**src/rtl/tmr_pkg.sv**
```systemverilog
// rtl/tmr_pkg.sv - shared state encoding and voting helpers for the TMR fault monitor
package tmr_pkg;

    typedef enum logic [1:0] {
        ST_OK       = 2'b00,
        ST_DEGRADED = 2'b01,
        ST_FAILSAFE = 2'b10
    } state_t;

    function automatic logic maj3(input logic a, input logic b, input logic c);
        return (a & b) | (a & c) | (b & c);
    endfunction

    function automatic logic [1:0] popcount3(input logic [2:0] v);
        return {1'b0, v[0]} + {1'b0, v[1]} + {1'b0, v[2]};
    endfunction

endpackage

```
**src/rtl/consec_mismatch_counter.sv**
```systemverilog
// rtl/consec_mismatch_counter.sv - saturating consecutive-mismatch counter with sticky threshold hit
module consec_mismatch_counter #(
    parameter int CNT_W  = 4,
    parameter int THRESH = 8
) (
    input  logic             clk,
    input  logic             rst,
    input  logic             en,
    input  logic             clr,
    input  logic             mis,
    output logic [CNT_W-1:0] cnt,
    output logic             hit_sticky
);

    localparam logic [CNT_W-1:0] THR = CNT_W'(THRESH);

    logic [CNT_W-1:0] cnt_nxt;

    always_comb begin
        cnt_nxt = '0;
        if (mis) begin
            cnt_nxt = (cnt == THR) ? cnt : cnt + CNT_W'(1);
        end
    end

    // Disabled samples leave the run untouched, so en gaps never break it.
    always_ff @(posedge clk or posedge rst) begin
        if (rst) begin
            cnt        <= '0;
            hit_sticky <= 1'b0;
        end else if (clr) begin
            cnt        <= '0;
            hit_sticky <= 1'b0;
        end else if (en) begin
            cnt <= cnt_nxt;
            if (cnt_nxt == THR) begin
                hit_sticky <= 1'b1;
            end
        end
    end

endmodule

```
**src/rtl/tmr_fault_monitor.sv**
```systemverilog
// rtl/tmr_fault_monitor.sv - cross-checks a TMR voter, latches channel faults, drives a fault-aware output
module tmr_fault_monitor
    import tmr_pkg::*;
#(
    parameter int   CNT_W        = 4,
    parameter int   FAIL_THRESH  = 8,
    parameter int   VOTER_THRESH = 4,
    parameter logic SAFE_VAL     = 1'b0
) (
    input  logic       clk,
    input  logic       rst,
    input  logic       en,
    input  logic       a,
    input  logic       b,
    input  logic       c,
    input  logic       y,
    input  logic       clr_fault,
    output logic       y_q,
    output logic [2:0] mism,
    output logic       vote_err,
    output logic [2:0] fault_vec,
    output logic       voter_fault,
    output logic [1:0] state,
    output logic       alarm
);

    logic       m;
    logic [2:0] mism_raw;
    logic       vote_raw;
    logic [CNT_W-1:0] cnt_ch [3];
    logic [CNT_W-1:0] cnt_v;

    state_t state_q;
    state_t state_nxt;

    logic pair_x;
    logic pair_z;

    assign m        = maj3(a, b, c);
    assign mism_raw = {c != m, b != m, a != m};
    assign vote_raw = (y != m);

    for (genvar i = 0; i < 3; i++) begin : g_ch
        consec_mismatch_counter #(
            .CNT_W  (CNT_W),
            .THRESH (FAIL_THRESH)
        ) u_cnt (
            .clk        (clk),
            .rst        (rst),
            .en         (en),
            .clr        (clr_fault),
            .mis        (mism_raw[i]),
            .cnt        (cnt_ch[i]),
            .hit_sticky (fault_vec[i])
        );
    end

    consec_mismatch_counter #(
        .CNT_W  (CNT_W),
        .THRESH (VOTER_THRESH)
    ) u_cnt_voter (
        .clk        (clk),
        .rst        (rst),
        .en         (en),
        .clr        (clr_fault),
        .mis        (vote_raw),
        .cnt        (cnt_v),
        .hit_sticky (voter_fault)
    );

    always_ff @(posedge clk or posedge rst) begin
        if (rst) begin
            mism     <= '0;
            vote_err <= 1'b0;
        end else if (clr_fault) begin
            mism     <= '0;
            vote_err <= 1'b0;
        end else if (en) begin
            mism     <= mism_raw;
            vote_err <= vote_raw;
        end
    end

    // Next state reads the registered fault flags, so it trails latching by one edge.
    always_comb begin
        state_nxt = ST_OK;
        if (clr_fault) begin
            state_nxt = ST_OK;
        end else if (state_q == ST_FAILSAFE) begin
            state_nxt = ST_FAILSAFE;
        end else if (voter_fault || popcount3(fault_vec) >= 2'd2) begin
            state_nxt = ST_FAILSAFE;
        end else if (popcount3(fault_vec) == 2'd1) begin
            state_nxt = ST_DEGRADED;
        end
    end

    always_ff @(posedge clk or posedge rst) begin
        if (rst) begin
            state_q <= ST_OK;
        end else begin
            state_q <= state_nxt;
        end
    end

    // The two channels that remain trusted while exactly one is failed.
    always_comb begin
        pair_x = a;
        pair_z = b;
        case (fault_vec)
            3'b001:  begin pair_x = b; pair_z = c; end
            3'b010:  begin pair_x = a; pair_z = c; end
            default: begin pair_x = a; pair_z = b; end
        endcase
    end

    always_ff @(posedge clk or posedge rst) begin
        if (rst) begin
            y_q <= 1'b0;
        end else if (clr_fault) begin
            y_q <= y_q;
        end else if (state_q == ST_FAILSAFE) begin
            y_q <= SAFE_VAL;
        end else if (en) begin
            if (state_q == ST_OK) begin
                y_q <= y;
            end else if (pair_x == pair_z) begin
                y_q <= pair_x;
            end
        end
    end

    assign state = state_q;
    assign alarm = (state_q != ST_OK);

endmodule

```
**config.mk**
```make
export PLATFORM = ihp-sg13g2
export DESIGN_NAME = tmr_fault_monitor
export DESIGN_NICKNAME = d
export VERILOG_FILES = /design/src/rtl/tmr_pkg.sv /design/src/rtl/consec_mismatch_counter.sv /design/src/rtl/tmr_fault_monitor.sv
export SDC_FILE = /design/constraint.sdc
export NUM_CORES = 1
export LEC_CHECK = 0
export BUFFER_PORTS_ARGS = -buffer_cell sg13g2_buf_4
export CAP_MARGIN = 10
export CORE_ASPECT_RATIO = 1.4
export CORE_MARGIN = 20
export CORE_UTILIZATION = 48
export CTS_CLUSTER_SIZE = 8
export DETAILED_ROUTE_END_ITERATION = 10
export HOLD_SLACK_MARGIN = 0.1
export PLACE_DENSITY = 0.72
export SETUP_SLACK_MARGIN = 0.5
export SLEW_MARGIN = 25
export SYNTH_ARGS = -nofsm -noshare
export SYNTH_HDL_FRONTEND = slang
export SYNTH_SLANG_ARGS = --single-unit
```
**constraint.sdc**
```tcl
create_clock -name clk -period 0.85 [get_ports clk]
set_input_delay 0.17 -clock clk [delete_from_list [all_inputs] [get_ports clk]]
set_output_delay 0.17 -clock clk [all_outputs]
set_load 0.01 [all_outputs]
```
==> results of run 1 <==
## cells by family (layout without fill, tap and decap cells)
group / after synthesis / in the layout / share of synthesized area (%)
flip-flops: 27 / 27 / 46.02
AO/OA/AOI/OAI: 53 / 53 / 17.93
AND/OR/NAND/NOR: 71 / 71 / 22.54
buffers and inverters: 28 / 116 / 7.765
multiplexers: 4 / 4 / 2.715
XOR/XNOR: 6 / 6 / 3.030
## sequential cells by signal, summed over array words and instances (netlist names)
signal	flops
g_ch.u_cnt.hit_sticky	3
state	2
y_q	1
g_ch.u_cnt.cnt	12
u_cnt_voter.hit_sticky	1
mism	3
vote_err	1
u_cnt_voter.cnt	4
## worst max-delay path, cell delays in order
cell and delay [ps]:
buf_16 60, o21ai_1 140, a21oi_2 100, or3_2 220, o21ai_1 110, a21o_1 130
## through the flow
step	hold slack [ps]	setup WS [ps]
global placement	282.0	-124.2
finish	185.8	-6.498
floorplan	270.0	-39.02
global route	175.2	-35.48
detailed placement	289.3	-153.5
CTS	181.6	29.94
## area by class of cell
cell class / instances / area, um2 / area share (%)
Clock buffer: 7 / 87.09 / 2.092
Sequential cell: 27 / 1366 / 32.81
Multi-Input combinational cell: 134 / 1462 / 35.12
Timing Repair Buffer: 90 / 1105 / 26.54
Clock inverter: 1 / 5.443 / 0.1307
Inverter: 18 / 137.9 / 3.312
## repair_timing
action                                  4_1_cts  5_1_grt
pin swaps                                    25       26
gates resized for setup                      48       22
endpoints found under the setup margin       60       39
setup buffers                                24       10
## layout by cell type (no fill, tap or decap)
cell      count
xor2_1        5
dfrbpq_2     24
nand4_1       2
inv_1        14
buf_16        3
nand2b_2      3
nor2_1        7
a221oi_1      2
nand2b_1      3
nand2_2       3
dfrbpq_1      3
nor2_2        5
inv_16        1
buf_8        16
buf_1        55
inv_2         3
a21o_1        6
or2_2         1
xnor2_1       1
nand2_1       9
o21ai_1      31
a22oi_1       1
a21oi_2       5
nor2b_1       5
nor3_2        9
nor2b_2       1
mux2_1        1
nor4_2        1
nand3_1       5
buf_4        13
or3_1         1
and3_1        2
a21oi_1       8
nor3_1        5
mux2_2        3
buf_2        10
or3_2         1
or4_1         1
or2_1         7
inv_4         1
## where the power goes
group / internal (mW) / switching, mW / total, mW
sequential: 1.76 / 0.0230 / 1.79
combinational: 0.176 / 0.149 / 0.326
clock: 0.248 / 0.277 / 0.524
## per-layer routing
layer / GRT usage, % / vias to the layer above / wire length (um)
Metal1: - / 841 / -
Metal2: 16.91 / 775 / 3625
Metal3: 8.562 / 49 / 2376
Metal4: 0 / 0 / 222
Metal5: 0 / - / 0
## worst max path at each step
stage	from	endpoint	cells past startpoint
final	c	u_cnt_voter.cnt[1]	6
after detailed placement	c	u_cnt_voter.cnt[0]	6
after CTS	g_ch[2].u_cnt.hit_sticky	y_q	5
after global routing	c	u_cnt_voter.cnt[1]	6
after global placement	c	u_cnt_voter.cnt[3]	6
after floorplan	c	g_ch[0].u_cnt.cnt[3]	6
==> reports/qor_table.md, run 1 <==
| Parameter | This run |
|---|---|
| Routed WL per cell | 22.47 um |
| Layout cell share with drive strength beyond 1 | 37.18% |
| Count of hold-fix buffers inserted at cts | 0 |
| Vias in the first global route | 1,586 |
| Antenna cells | 0 |
| Maximum clock frequency | 1168 MHz |
| Violations in the final reports | setup timing |
| Residual antenna-violating net count after detailed routing | 0 |
| Port Buf Inserts | 19 |
| Data required time at the worst endpoint | 930 ps |
| Finished Layout Cells | 277 |
| Final hold violation count | 0 |
| H-Tree Depth | 2 |
| Flop2flop setup slack | 10 ps |
| Num Clock Sinks | 27 |
| Worst Setup End Kind | flop |
| Width of the die | 105.4 um |
| Status | finished with violations |
| Initial antenna violation count | 0 |
| Starting DRC count in detailed routing | 78 |
| Cell accounting for the most synthesized area | dfrbpq_1 |
| Warnings from Yosys | 1 |
| Post-Place Cell Area | 0.003404 mm2 |
| FF-to-FF path depth | 5 |
| Effective utilization at floorplan | 51.01% |
| Cell area after layout | 0.004164 mm2 |
| Number of maximum-capacitance constraint violations | 0 |
| Total global-route track usage | 6.123% |
| Top-count cell post-synth | o21ai_1 |
| Number of search-and-repair iterations in the first detailed-routing pass | 4 |
| IR drop worst, VDD | 0.005534 V |
| Leakage power figure | 132.9 nW |
| Max-fanout violation count | 0 |
| Final standard cell utilization of the core | 73.91% |
| Source of the worst register-to-register timing path | g_ch[2].u_cnt.hit_sticky |
| Transition at the pin with the smallest max-transition slack | 182.6 ps |
| Setup repair after global routing missed its margin | true |
| Post-synthesis sequential element count | 27 |
| Number of slew-limit violations in the final report | 0 |
| Register clock-pin slew on the reported worst setup and hold paths | 50 ps |
| Startpoint type of the worst setup path | input port |
| Avg Cell Area, Syn | 15.21 um2 |
| Share of the clock period used by the worst path after layout | 100.8% |
| Area of the core | 0.005634 mm2 |
| Post-Place Cells | 235 |
| Class of the tightest hold or removal check | input port to async pin |
| Placed wire-length estimate after detailed placement | 4.098 mm |
| Final worst slack | -6.498 ps |
| Clock insertion delay at the later pin of the skew report | 200 ps |
| Global placement routability congestion | 0.4812 |
| Num CTS Buffers | 5 |
| Most instantiated flip-flop cell in the synthesis netlist | dfrbpq_1 |
| # Taps | 0 |
| Biggest area contributors in the synthesized netlist | dfrbpq_1 (46%), o21ai_1 (9.8%), nor3_1 (4.4%) |
| Start-to-end type of the worst setup path | input port to flop |
| Shortest clock period the worst path allows after layout | 856.5 ps |
| Post-Synthesis Net Count | 197 |
| Clock tree buffer depth | 2 |
| Cell variety after synth | 29 |
| Routed via count divided by cell count | 6.011 |
| Maximum number of pins on one net before global-route repair | 9 |
| Die Height | 131.6 um |
| Power per cell area | 633.4 mW/mm2 |
| Number of inserted filler cells in the final layout | 231 |
| Synthesized cell area | 0.002874 mm2 |
| Drt drc | 0 |
| Synth Instances | 189 |
| Total power | 2.638 mW |
| Via count | 1,665 |
| Finish-stage setup viols | 1 |
| Sequential fraction of the synthesis area | 46.02% |
| Ranking of synthesized cells by instance count | o21ai_1 (31), dfrbpq_1 (27), inv_1 (18), nor3_1 (14), a21oi_1 (13) |
| Clock tree from TritonCTS | built |
| Total routed wirelength | 6.224 mm |
| Clock Tree Root | buf_4 |
| Overall die area | 0.01387 mm2 |
| Boundary pin count | 20 |
| Worst Path Max Fanout | 4 |
| Fin Setup TNS | -6.498 ps |
| Crit Reg-Reg Endpoint | y_q |
| Slew margin rel. | 92.72% |
| Final layout net count | 284 |
| Overflow after GRT | 0 |
| Crit path arrival time | 940 ps |
| Maximum clock skew at final layout | 5.022 ps |
| First-pass GRT wire length | 9.511 mm |
| Share of the synthesized area in the top cell type | 46.02% |
| Site Rows | 23 |
| Layout area overhead | 44.89% |
Note: power is estimated with default switching activity, not from simulation.
==> inputs of run 2 (changes only) <==
Settings changed: PLACE_DENSITY 0.72 to 0.71, SYNTH_HIERARCHICAL from default to 1.
==> reports/qor_table.md, run 2 <==
| Parameter | This run | Delta |
|---|---|---|
| Share of the clock period used by the worst path after layout | 115.0% | was 100.8% |
| Start-to-end type of the worst setup path | input port to flop | unchanged |
| Crit path arrival time | 1050 ps | was 940 ps |
| Class of the tightest hold or removal check | input port to flop | was input port to async pin |
| Post-place setup slack | -333.4 ps | was -153.5 ps |
| Number of search-and-repair iterations in the first detailed-routing pass | 4 | unchanged |
| Data required time at the worst endpoint | 920 ps | was 930 ps |
| Status | finished with violations | unchanged |
| Layout area overhead | 43.44% | was 44.89% |
| Clock insertion delay at the later pin of the skew report | 200 ps | about the same |
| Drt drc | 0 | unchanged |
| Final layout net count | 308 | was 284 |
| Clock tree from TritonCTS | built | unchanged |
| Global placement routability congestion | 0.4795 | was 0.4812 |
| Transition at the pin with the smallest max-transition slack | 205.3 ps | was 182.6 ps |
| Clock tree buffer depth | 2 | unchanged |
| Biggest area contributors in the synthesized netlist | dfrbpq_1 (44%), a21oi_1 (5.7%), o21ai_1 (5.1%) | was dfrbpq_1 (46%), o21ai_1 (9.8%), nor3_1 (4.4%) |
| Maximum clock skew at final layout | 6.181 ps | was 5.022 ps |
| Antenna cells | 0 | unchanged |
| Routed WL per cell | 22.45 um | was 22.47 um |
| Placed wire-length estimate after detailed placement | 4.749 mm | was 4.098 mm |
| Register clock-pin slew on the reported worst setup and hold paths | 50 ps | about the same |
| Finished Layout Cells | 301 | was 277 |
| Metal4 layer usage reported by global route | 0.2380% | was 0% |
| Post-Synthesis Net Count | 211 | was 197 |
| Synth Instances | 203 | was 189 |
| Cell variety after synth | 28 | was 29 |
| Area occupied by multi-input gates | 0.001629 mm2 | was 0.001462 mm2 |
| Cell breakdown of the critical path | buf_16, o21ai_1, nand2_2, xnor2_1, buf_1, nand2_2, or3_2, a21oi_2 | was buf_16, o21ai_1, a21oi_2, or3_2, o21ai_1, a21o_1 |
| CP dominant cell by count | nand2_2 | was o21ai_1 |
| Num Clock Sinks | 27 | unchanged |
| Final standard cell utilization of the core | 71.68% | was 73.91% |
| Worst Setup End Kind | flop | unchanged |
| IR drop worst, VDD | 0.006304 V | was 0.005534 V |
| Finish-stage setup viols | 17 | was 1 |
| Crit path buf inv count | 2 | was 1 |
| Via count | 1,815 | was 1,665 |
| Overall die area | 0.01427 mm2 | was 0.01387 mm2 |
| Number of slew-limit violations in the final report | 0 | unchanged |
| Die Height | 133.6 um | was 131.6 um |
| Post-synthesis sequential element count | 27 | unchanged |
| GR Util Metal2 | 19.01% | was 16.91% |
| Number of maximum-capacitance constraint violations | 0 | unchanged |
| Final hold violation count | 0 | unchanged |
| Maximum number of pins on one net before global-route repair | 9 | unchanged |
| Area of the core | 0.006009 mm2 | was 0.005634 mm2 |
| # Taps | 0 | unchanged |
| Critical Path Max Stage Delay | 180 ps | was 220 ps |
| Number of inserted filler cells in the final layout | 277 | was 231 |
| Port Buf Inserts | 19 | unchanged |
| Violations in the final reports | setup timing | unchanged |
| Leakage power figure | 141.2 nW | was 132.9 nW |
| Avg Cell Area, Syn | 14.79 um2 | was 15.21 um2 |
| Slew margin rel. | 91.81% | was 92.72% |
| Power per cell area | 627.3 mW/mm2 | was 633.4 mW/mm2 |
| Largest registers ranked by flip-flop count | g_ch.u_cnt/cnt (12), u_cnt_voter/cnt (4) | was g_ch.u_cnt.cnt (12), u_cnt_voter.cnt (4) |
| Share of the synthesized area in the top cell type | 44.05% | was 46.02% |
| Cell type group with the largest total delay on the critical path | simple AND/OR/NAND/NOR gates | was compound AO/OA/AOI/OAI gates |
| Most instantiated flip-flop cell in the synthesis netlist | dfrbpq_1 | unchanged |
| Site Rows | 24 | was 23 |
| Width of the die | 106.8 um | was 105.4 um |
| Clock Tree Root | buf_4 | unchanged |
| Vias in the first global route | 1,751 | was 1,586 |
| First-pass GRT wire length | 10.58 mm | was 9.511 mm |
| H-Tree Depth | 2 | unchanged |
| Final worst slack | -127.8 ps | was -6.498 ps |
| Crit-path slowest cell | xnor2_1 | was or3_2 |
| Cell accounting for the most synthesized area | dfrbpq_1 | unchanged |
| Total power | 2.702 mW | was 2.638 mW |
| Warnings from Yosys | 7 | was 1 |
| Max reg flops | 12 | unchanged |
| Shortest clock period the worst path allows after layout | 977.8 ps | was 856.5 ps |
| Top-count cell post-synth | dfrbpq_1 | was o21ai_1 |
| Effective utilization at floorplan | 49.97% | was 51.01% |
| Startpoint type of the worst setup path | input port | unchanged |
| Sequential cell area | 0.001343 mm2 | was 0.001366 mm2 |
| Register with the highest flop count | g_ch.u_cnt/cnt | was g_ch.u_cnt.cnt |
| Post-Place Cells | 262 | was 235 |
| Leading cell type in the layout, fill and taps excluded | buf_1 | unchanged |
| Maximum clock frequency | 1023 MHz | was 1168 MHz |
| Starting DRC count in detailed routing | 188 | was 78 |
| Routed via count divided by cell count | 6.030 | was 6.011 |
| Setup repair after global routing missed its margin | true | unchanged |
| Layout cell share with drive strength beyond 1 | 28.90% | was 37.18% |
| Most frequent cells in the layout | buf_1 (50), inv_1 (20), buf_8 (20), o21ai_1 (17), dfrbpq_1 (16) | was buf_1 (55), o21ai_1 (31), dfrbpq_2 (24), buf_8 (16), inv_1 (14) |
| Synthesized cell area | 0.003003 mm2 | was 0.002874 mm2 |
| Overflow after GRT | 0 | unchanged |
| Total global-route track usage | 6.697% | was 6.123% |
| Worst Path Max Fanout | 4 | unchanged |
| GRT busiest layer | Metal2 | unchanged |
| Residual antenna-violating net count after detailed routing | 0 | unchanged |
| Total routed wirelength | 6.758 mm | was 6.224 mm |
| Num CTS Buffers | 5 | unchanged |
| Boundary pin count | 20 | unchanged |
| Metal3 routing resource usage after global routing | 8.764% | was 8.562% |
| Initial antenna violation count | 0 | unchanged |
| Max-fanout violation count | 0 | unchanged |
| Ranking of synthesized cells by instance count | dfrbpq_1 (27), inv_1 (24), a21oi_1 (19), o21ai_1 (17), nand2_1 (15) | was o21ai_1 (31), dfrbpq_1 (27), inv_1 (18), nor3_1 (14), a21oi_1 (13) |
| Sequential fraction of the synthesis area | 44.05% | was 46.02% |
-- run 2: cell count changes in the layout (fill, tap and decap cells not counted), moves of 6 or more --
cell,previous run,this run
inv_1,14,20
nand3b_1,0,10
dfrbpq_1,3,16
nand4_1,2,10
o21ai_1,31,17
dfrbpq_2,24,11
nor3_2,9,2
-- run 2: per-layer routing --
layer | vias up | wire (um)
Metal4 | 0 | 405
Metal1 | 939 | -
Metal2 | 815 | 3911
Metal5 | - | 0
Metal3 | 61 | 2440
-- run 2: cell type report --
cell class	count	area share, %
Timing Repair Buffer	90	25.27
Multi-Input combinational cell	152	37.83
Inverter	24	3.580
Clock inverter	1	0.1264
Sequential cell	27	31.17
Clock buffer	7	2.022
-- run 2: metrics by stage --
| stage | hold WS, ps | instance area (um2) | TNS (ps) |
|---|---|---|---|
| finish | 131.5 | 4307 | -930.7 |
| detailed placement | 291.8 | 3651 | -5005 |
| global route | 132.6 | 4307 | -1819 |
| global placement | 285.9 | 3651 | -4360 |
| CTS | 135.9 | 4159 | -682.2 |
| floorplan | 219.9 | 3055 | -1692 |
-- run 2: cells by family (layout without fill, tap and decap cells) --
kind of cell,count (synthesis),after routing,share of synthesized area [%]
XOR/XNOR,5,5,2.417
flip-flops,27,27,44.05
multiplexers,2,2,1.209
AND/OR/NAND/NOR,91,91,29.31
AO/OA/AOI/OAI,54,54,18.67
buffers and inverters,24,122,4.351
-- run 2: repair_timing --
action	in CTS	in global routing
resized for setup	35	19
pin swaps	16	14
hold buffers	0	0
endpoints found under the setup margin	39	39
setup buffers	24	7
-- run 2: worst paths after layout --
check / startpoint / to / slack, ps / cells past startpoint
max in group asynchronous: rst / u_cnt_voter/cnt[3] / 560 / 2
setup / recovery: c / g_ch[2].u_cnt/cnt[2] / -130 / 8
hold reg to reg: g_ch[1].u_cnt/cnt[3] / g_ch[1].u_cnt/cnt[3] / 340 / 2
min in group asynchronous: rst / g_ch[0].u_cnt/cnt[1] / 220 / 2
setup reg to reg: g_ch[0].u_cnt/hit_sticky / y_q / -10 / 5
hold / removal: clr_fault / g_ch[0].u_cnt/cnt[3] / 130 / 2
-- run 2: report_power, final --
group	total (mW)	switching [mW]	internal (mW)
clock	0.537	0.289	0.248
sequential	1.79	0.0292	1.76
combinational	0.378	0.176	0.201
total	2.70	0.494	2.21
==> inputs of run 3 (changes only) <==
Settings changed: BUFFER_PORTS_ARGS -buffer_cell sg13g2_buf_4 to default, DONT_BUFFER_PORTS from default to 1, PLACE_DENSITY 0.71 to default, PLACE_DENSITY_LB_ADDON from default to 0.3.
==> reports/qor_table.md, run 3 (synthesis results as in run 2) <==
| Parameter | This run | Delta |
|---|---|---|
| Leading cell type in the layout, fill and taps excluded | buf_1 | unchanged |
| FF-to-FF path depth | 5 | unchanged |
| Area of the core | 0.006009 mm2 | unchanged |
| Depth of the worst hold-timing path | 1 | was 2 |
| Power per cell area | 699.1 mW/mm2 | was 627.3 mW/mm2 |
| First-pass GRT wire length | 9.604 mm | was 10.58 mm |
| Num Clock Sinks | 27 | unchanged |
| Worst Setup End Kind | flop | unchanged |
| Metal4 wire length | 346 um | was 405 um |
| Leakage power figure | 164.3 nW | was 141.2 nW |
| DRT Metal2 WL | 3.442 mm | was 3.911 mm |
| Final worst slack | -37.32 ps | was -127.8 ps |
| Worst Path Max Fanout | 4 | unchanged |
| Fin Setup TNS | -86.55 ps | was -930.7 ps |
| Final standard cell utilization of the core | 61.26% | was 71.68% |
| Critical Path Max Stage Delay | 210 ps | was 180 ps |
| Cell breakdown of the critical path | buf_1, xnor2_1, o21ai_1, o21ai_1, a221oi_1 | was buf_16, o21ai_1, nand2_2, xnor2_1, buf_1, nand2_2, or3_2, a21oi_2 |
| Violations in the final reports | setup timing | unchanged |
| Shortest clock period the worst path allows after layout | 887.3 ps | was 977.8 ps |
| Layout area overhead | 22.60% | was 43.44% |
| Number of inserted filler cells in the final layout | 322 | was 277 |
| Number of search-and-repair iterations in the first detailed-routing pass | 4 | unchanged |
| Maximum clock skew at final layout | 6.145 ps | was 6.181 ps |
| Residual antenna-violating net count after detailed routing | 0 | unchanged |
| Overall die area | 0.01427 mm2 | unchanged |
| Width of the die | 106.8 um | unchanged |
| Layout cell share with drive strength beyond 1 | 29.88% | was 28.90% |
| Initial antenna violation count | 0 | unchanged |
| CP dominant cell by count | o21ai_1 | was nand2_2 |
| Die Height | 133.6 um | unchanged |
| Crit path arrival time | 950 ps | was 1050 ps |
| Class of the tightest hold or removal check | input port to flop | unchanged |
| Effective utilization at floorplan | 49.97% | unchanged |
| Most frequent cells in the layout | buf_1 (27), inv_1 (20), dfrbpq_2 (18), o21ai_1 (17), a21oi_1 (11) | was buf_1 (50), inv_1 (20), buf_8 (20), o21ai_1 (17), dfrbpq_1 (16) |
| Startpoint type of the worst setup path | flop | was input port |
| # Taps | 0 | unchanged |
| Data required time at the worst endpoint | 910 ps | was 920 ps |
| Clock tree from TritonCTS | built | unchanged |
| Share of the clock period used by the worst path after layout | 104.4% | was 115.0% |
| Flop2flop setup slack | -40 ps | was -10 ps |
| Register clock-pin slew on the reported worst setup and hold paths | 50 ps | about the same |
| Routed WL per cell | 24.57 um | was 22.45 um |
| Slew margin rel. | 93.64% | was 91.81% |
| Placed wire-length estimate after detailed placement | 4.219 mm | was 4.749 mm |
| Clock Tree Root | buf_4 | unchanged |
| Final hold violation count | 0 | unchanged |
| Site Rows | 24 | unchanged |
| Finish-stage setup viols | 6 | was 17 |
| Max-fanout violation count | 0 | unchanged |
| Boundary pin count | 20 | unchanged |
| H-Tree Depth | 2 | unchanged |
| Number of slew-limit violations in the final report | 0 | unchanged |
| Total power | 2.574 mW | was 2.702 mW |
| Maximum number of pins on one net before global-route repair | 31 | was 9 |
| Crit Reg-Reg Endpoint | y_q | unchanged |
| Starting DRC count in detailed routing | 140 | was 188 |
| Metal3 routed wirelength | 2.377 mm | was 2.440 mm |
| Crit-path slowest cell | dfrbpq_2 | was xnor2_1 |
| Status | finished with violations | unchanged |
| Drt drc | 0 | unchanged |
| Setup repair after global routing missed its margin | true | unchanged |
| Transition at the pin with the smallest max-transition slack | 159.4 ps | was 205.3 ps |
| Overflow after GRT | 0 | unchanged |
| Antenna cells | 0 | unchanged |
| Cell area after layout | 0.003681 mm2 | was 0.004307 mm2 |
| Final layout net count | 258 | was 308 |
| Total routed wirelength | 6.166 mm | was 6.758 mm |
| Total global-route track usage | 6.094% | was 6.697% |
| Global placement routability congestion | 0.4813 | was 0.4795 |
| Source of the worst register-to-register timing path | g_ch[0].u_cnt/hit_sticky | unchanged |
| Largest registers ranked by flip-flop count | g_ch.u_cnt/cnt (12), u_cnt_voter/cnt (4) | unchanged |
| Vias in the first global route | 1,487 | was 1,751 |
| Max reg flops | 12 | unchanged |
| Start-to-end type of the worst setup path | flop to flop | was input port to flop |
| Num CTS Buffers | 5 | unchanged |
| Post-Place Cell Area | 0.003184 mm2 | was 0.003651 mm2 |
| Clock insertion delay at the later pin of the skew report | 200 ps | about the same |
| Number of maximum-capacitance constraint violations | 0 | unchanged |
| Port Buf Inserts | 0 | was 19 |
| Clock tree buffer depth | 2 | unchanged |
| Register with the highest flop count | g_ch.u_cnt/cnt | unchanged |
| Via count | 1,707 | was 1,815 |
| Maximum clock frequency | 1127 MHz | was 1023 MHz |
| IR drop worst, VDD | 0.006933 V | was 0.006304 V |
| Terminating pin of the worst hold path | g_ch[1].u_cnt/cnt[0] | was g_ch[0].u_cnt/cnt[3] |
| Start point of the worst hold path | clr_fault | unchanged |
| Routed via count divided by cell count | 6.801 | was 6.030 |
## run 3: final cells by class
| type | instances | area [um2] | share of cell area, % |
|---|---|---|---|
| clock inverters | 1 | 5.443 | 0.1479 |
| flip-flops and latches | 27 | 1355 | 36.82 |
| inverters | 24 | 154.2 | 4.189 |
| clock buffers | 7 | 87.09 | 2.366 |
| multi-input cells | 152 | 1669 | 45.34 |
| repair buffers | 40 | 410.1 | 11.14 |
## run 3: worst max path at each step
| stage | to | startpoint | cells after the start |
|---|---|---|---|
| 2_1_floorplan | g_ch[2].u_cnt/cnt[2] | a | 6 |
| 3_3_place_gp | g_ch[2].u_cnt/cnt[0] | a | 7 |
| 3_5_place_dp | g_ch[2].u_cnt/cnt[0] | a | 7 |
| 4_1_cts | y_q | g_ch[1].u_cnt/hit_sticky | 4 |
| 5_1_grt | y_q | g_ch[0].u_cnt/hit_sticky | 5 |
| 6_report | y_q | g_ch[0].u_cnt/hit_sticky | 5 |
## run 3: layer usage
metal	vias to the layer above	GRT usage, %	part of all wire, %
Metal2	798	17.38	56
Metal1	837	-	-
Metal4	0	0	5.6
Metal5	-	0	0
Metal3	72	8.082	39
## run 3: per-stage QoR
stage / hold slack (ps) / setup slack (ps) / cells
finish: 16.41 / -37.32 / 251
global route: 17.36 / -72.80 / 251
CTS: 27.77 / 1.474 / 240
detailed placement: 242.0 / -208.9 / 220
global placement: 242.3 / -188.0 / 220
floorplan: 219.9 / -220.9 / 203
## run 3: critical path: cells and delay by family (launching register included)
family / cells / cell delay [ps]
xor+xnor: 1 / 110
compound gates: 3 / 350
flops: 1 / 210
buf+inv: 1 / 80
## run 3: timing repair
| action | in CTS | in global routing |
|---|---|---|
| cloned | 0 | 0 |
| setup buffers | 12 | 11 |
| endpoints found under the setup margin | 39 | 39 |
| gates resized for setup | 23 | 28 |
| endpoints found under the hold margin | 23 | 26 |
| pin swaps | 14 | 18 |
## run 3: power by group
part           switching (mW)  internal (mW)
Combinational           0.121          0.135
Clock                   0.276          0.248
Sequential             0.0324           1.76
Total                   0.428           2.15
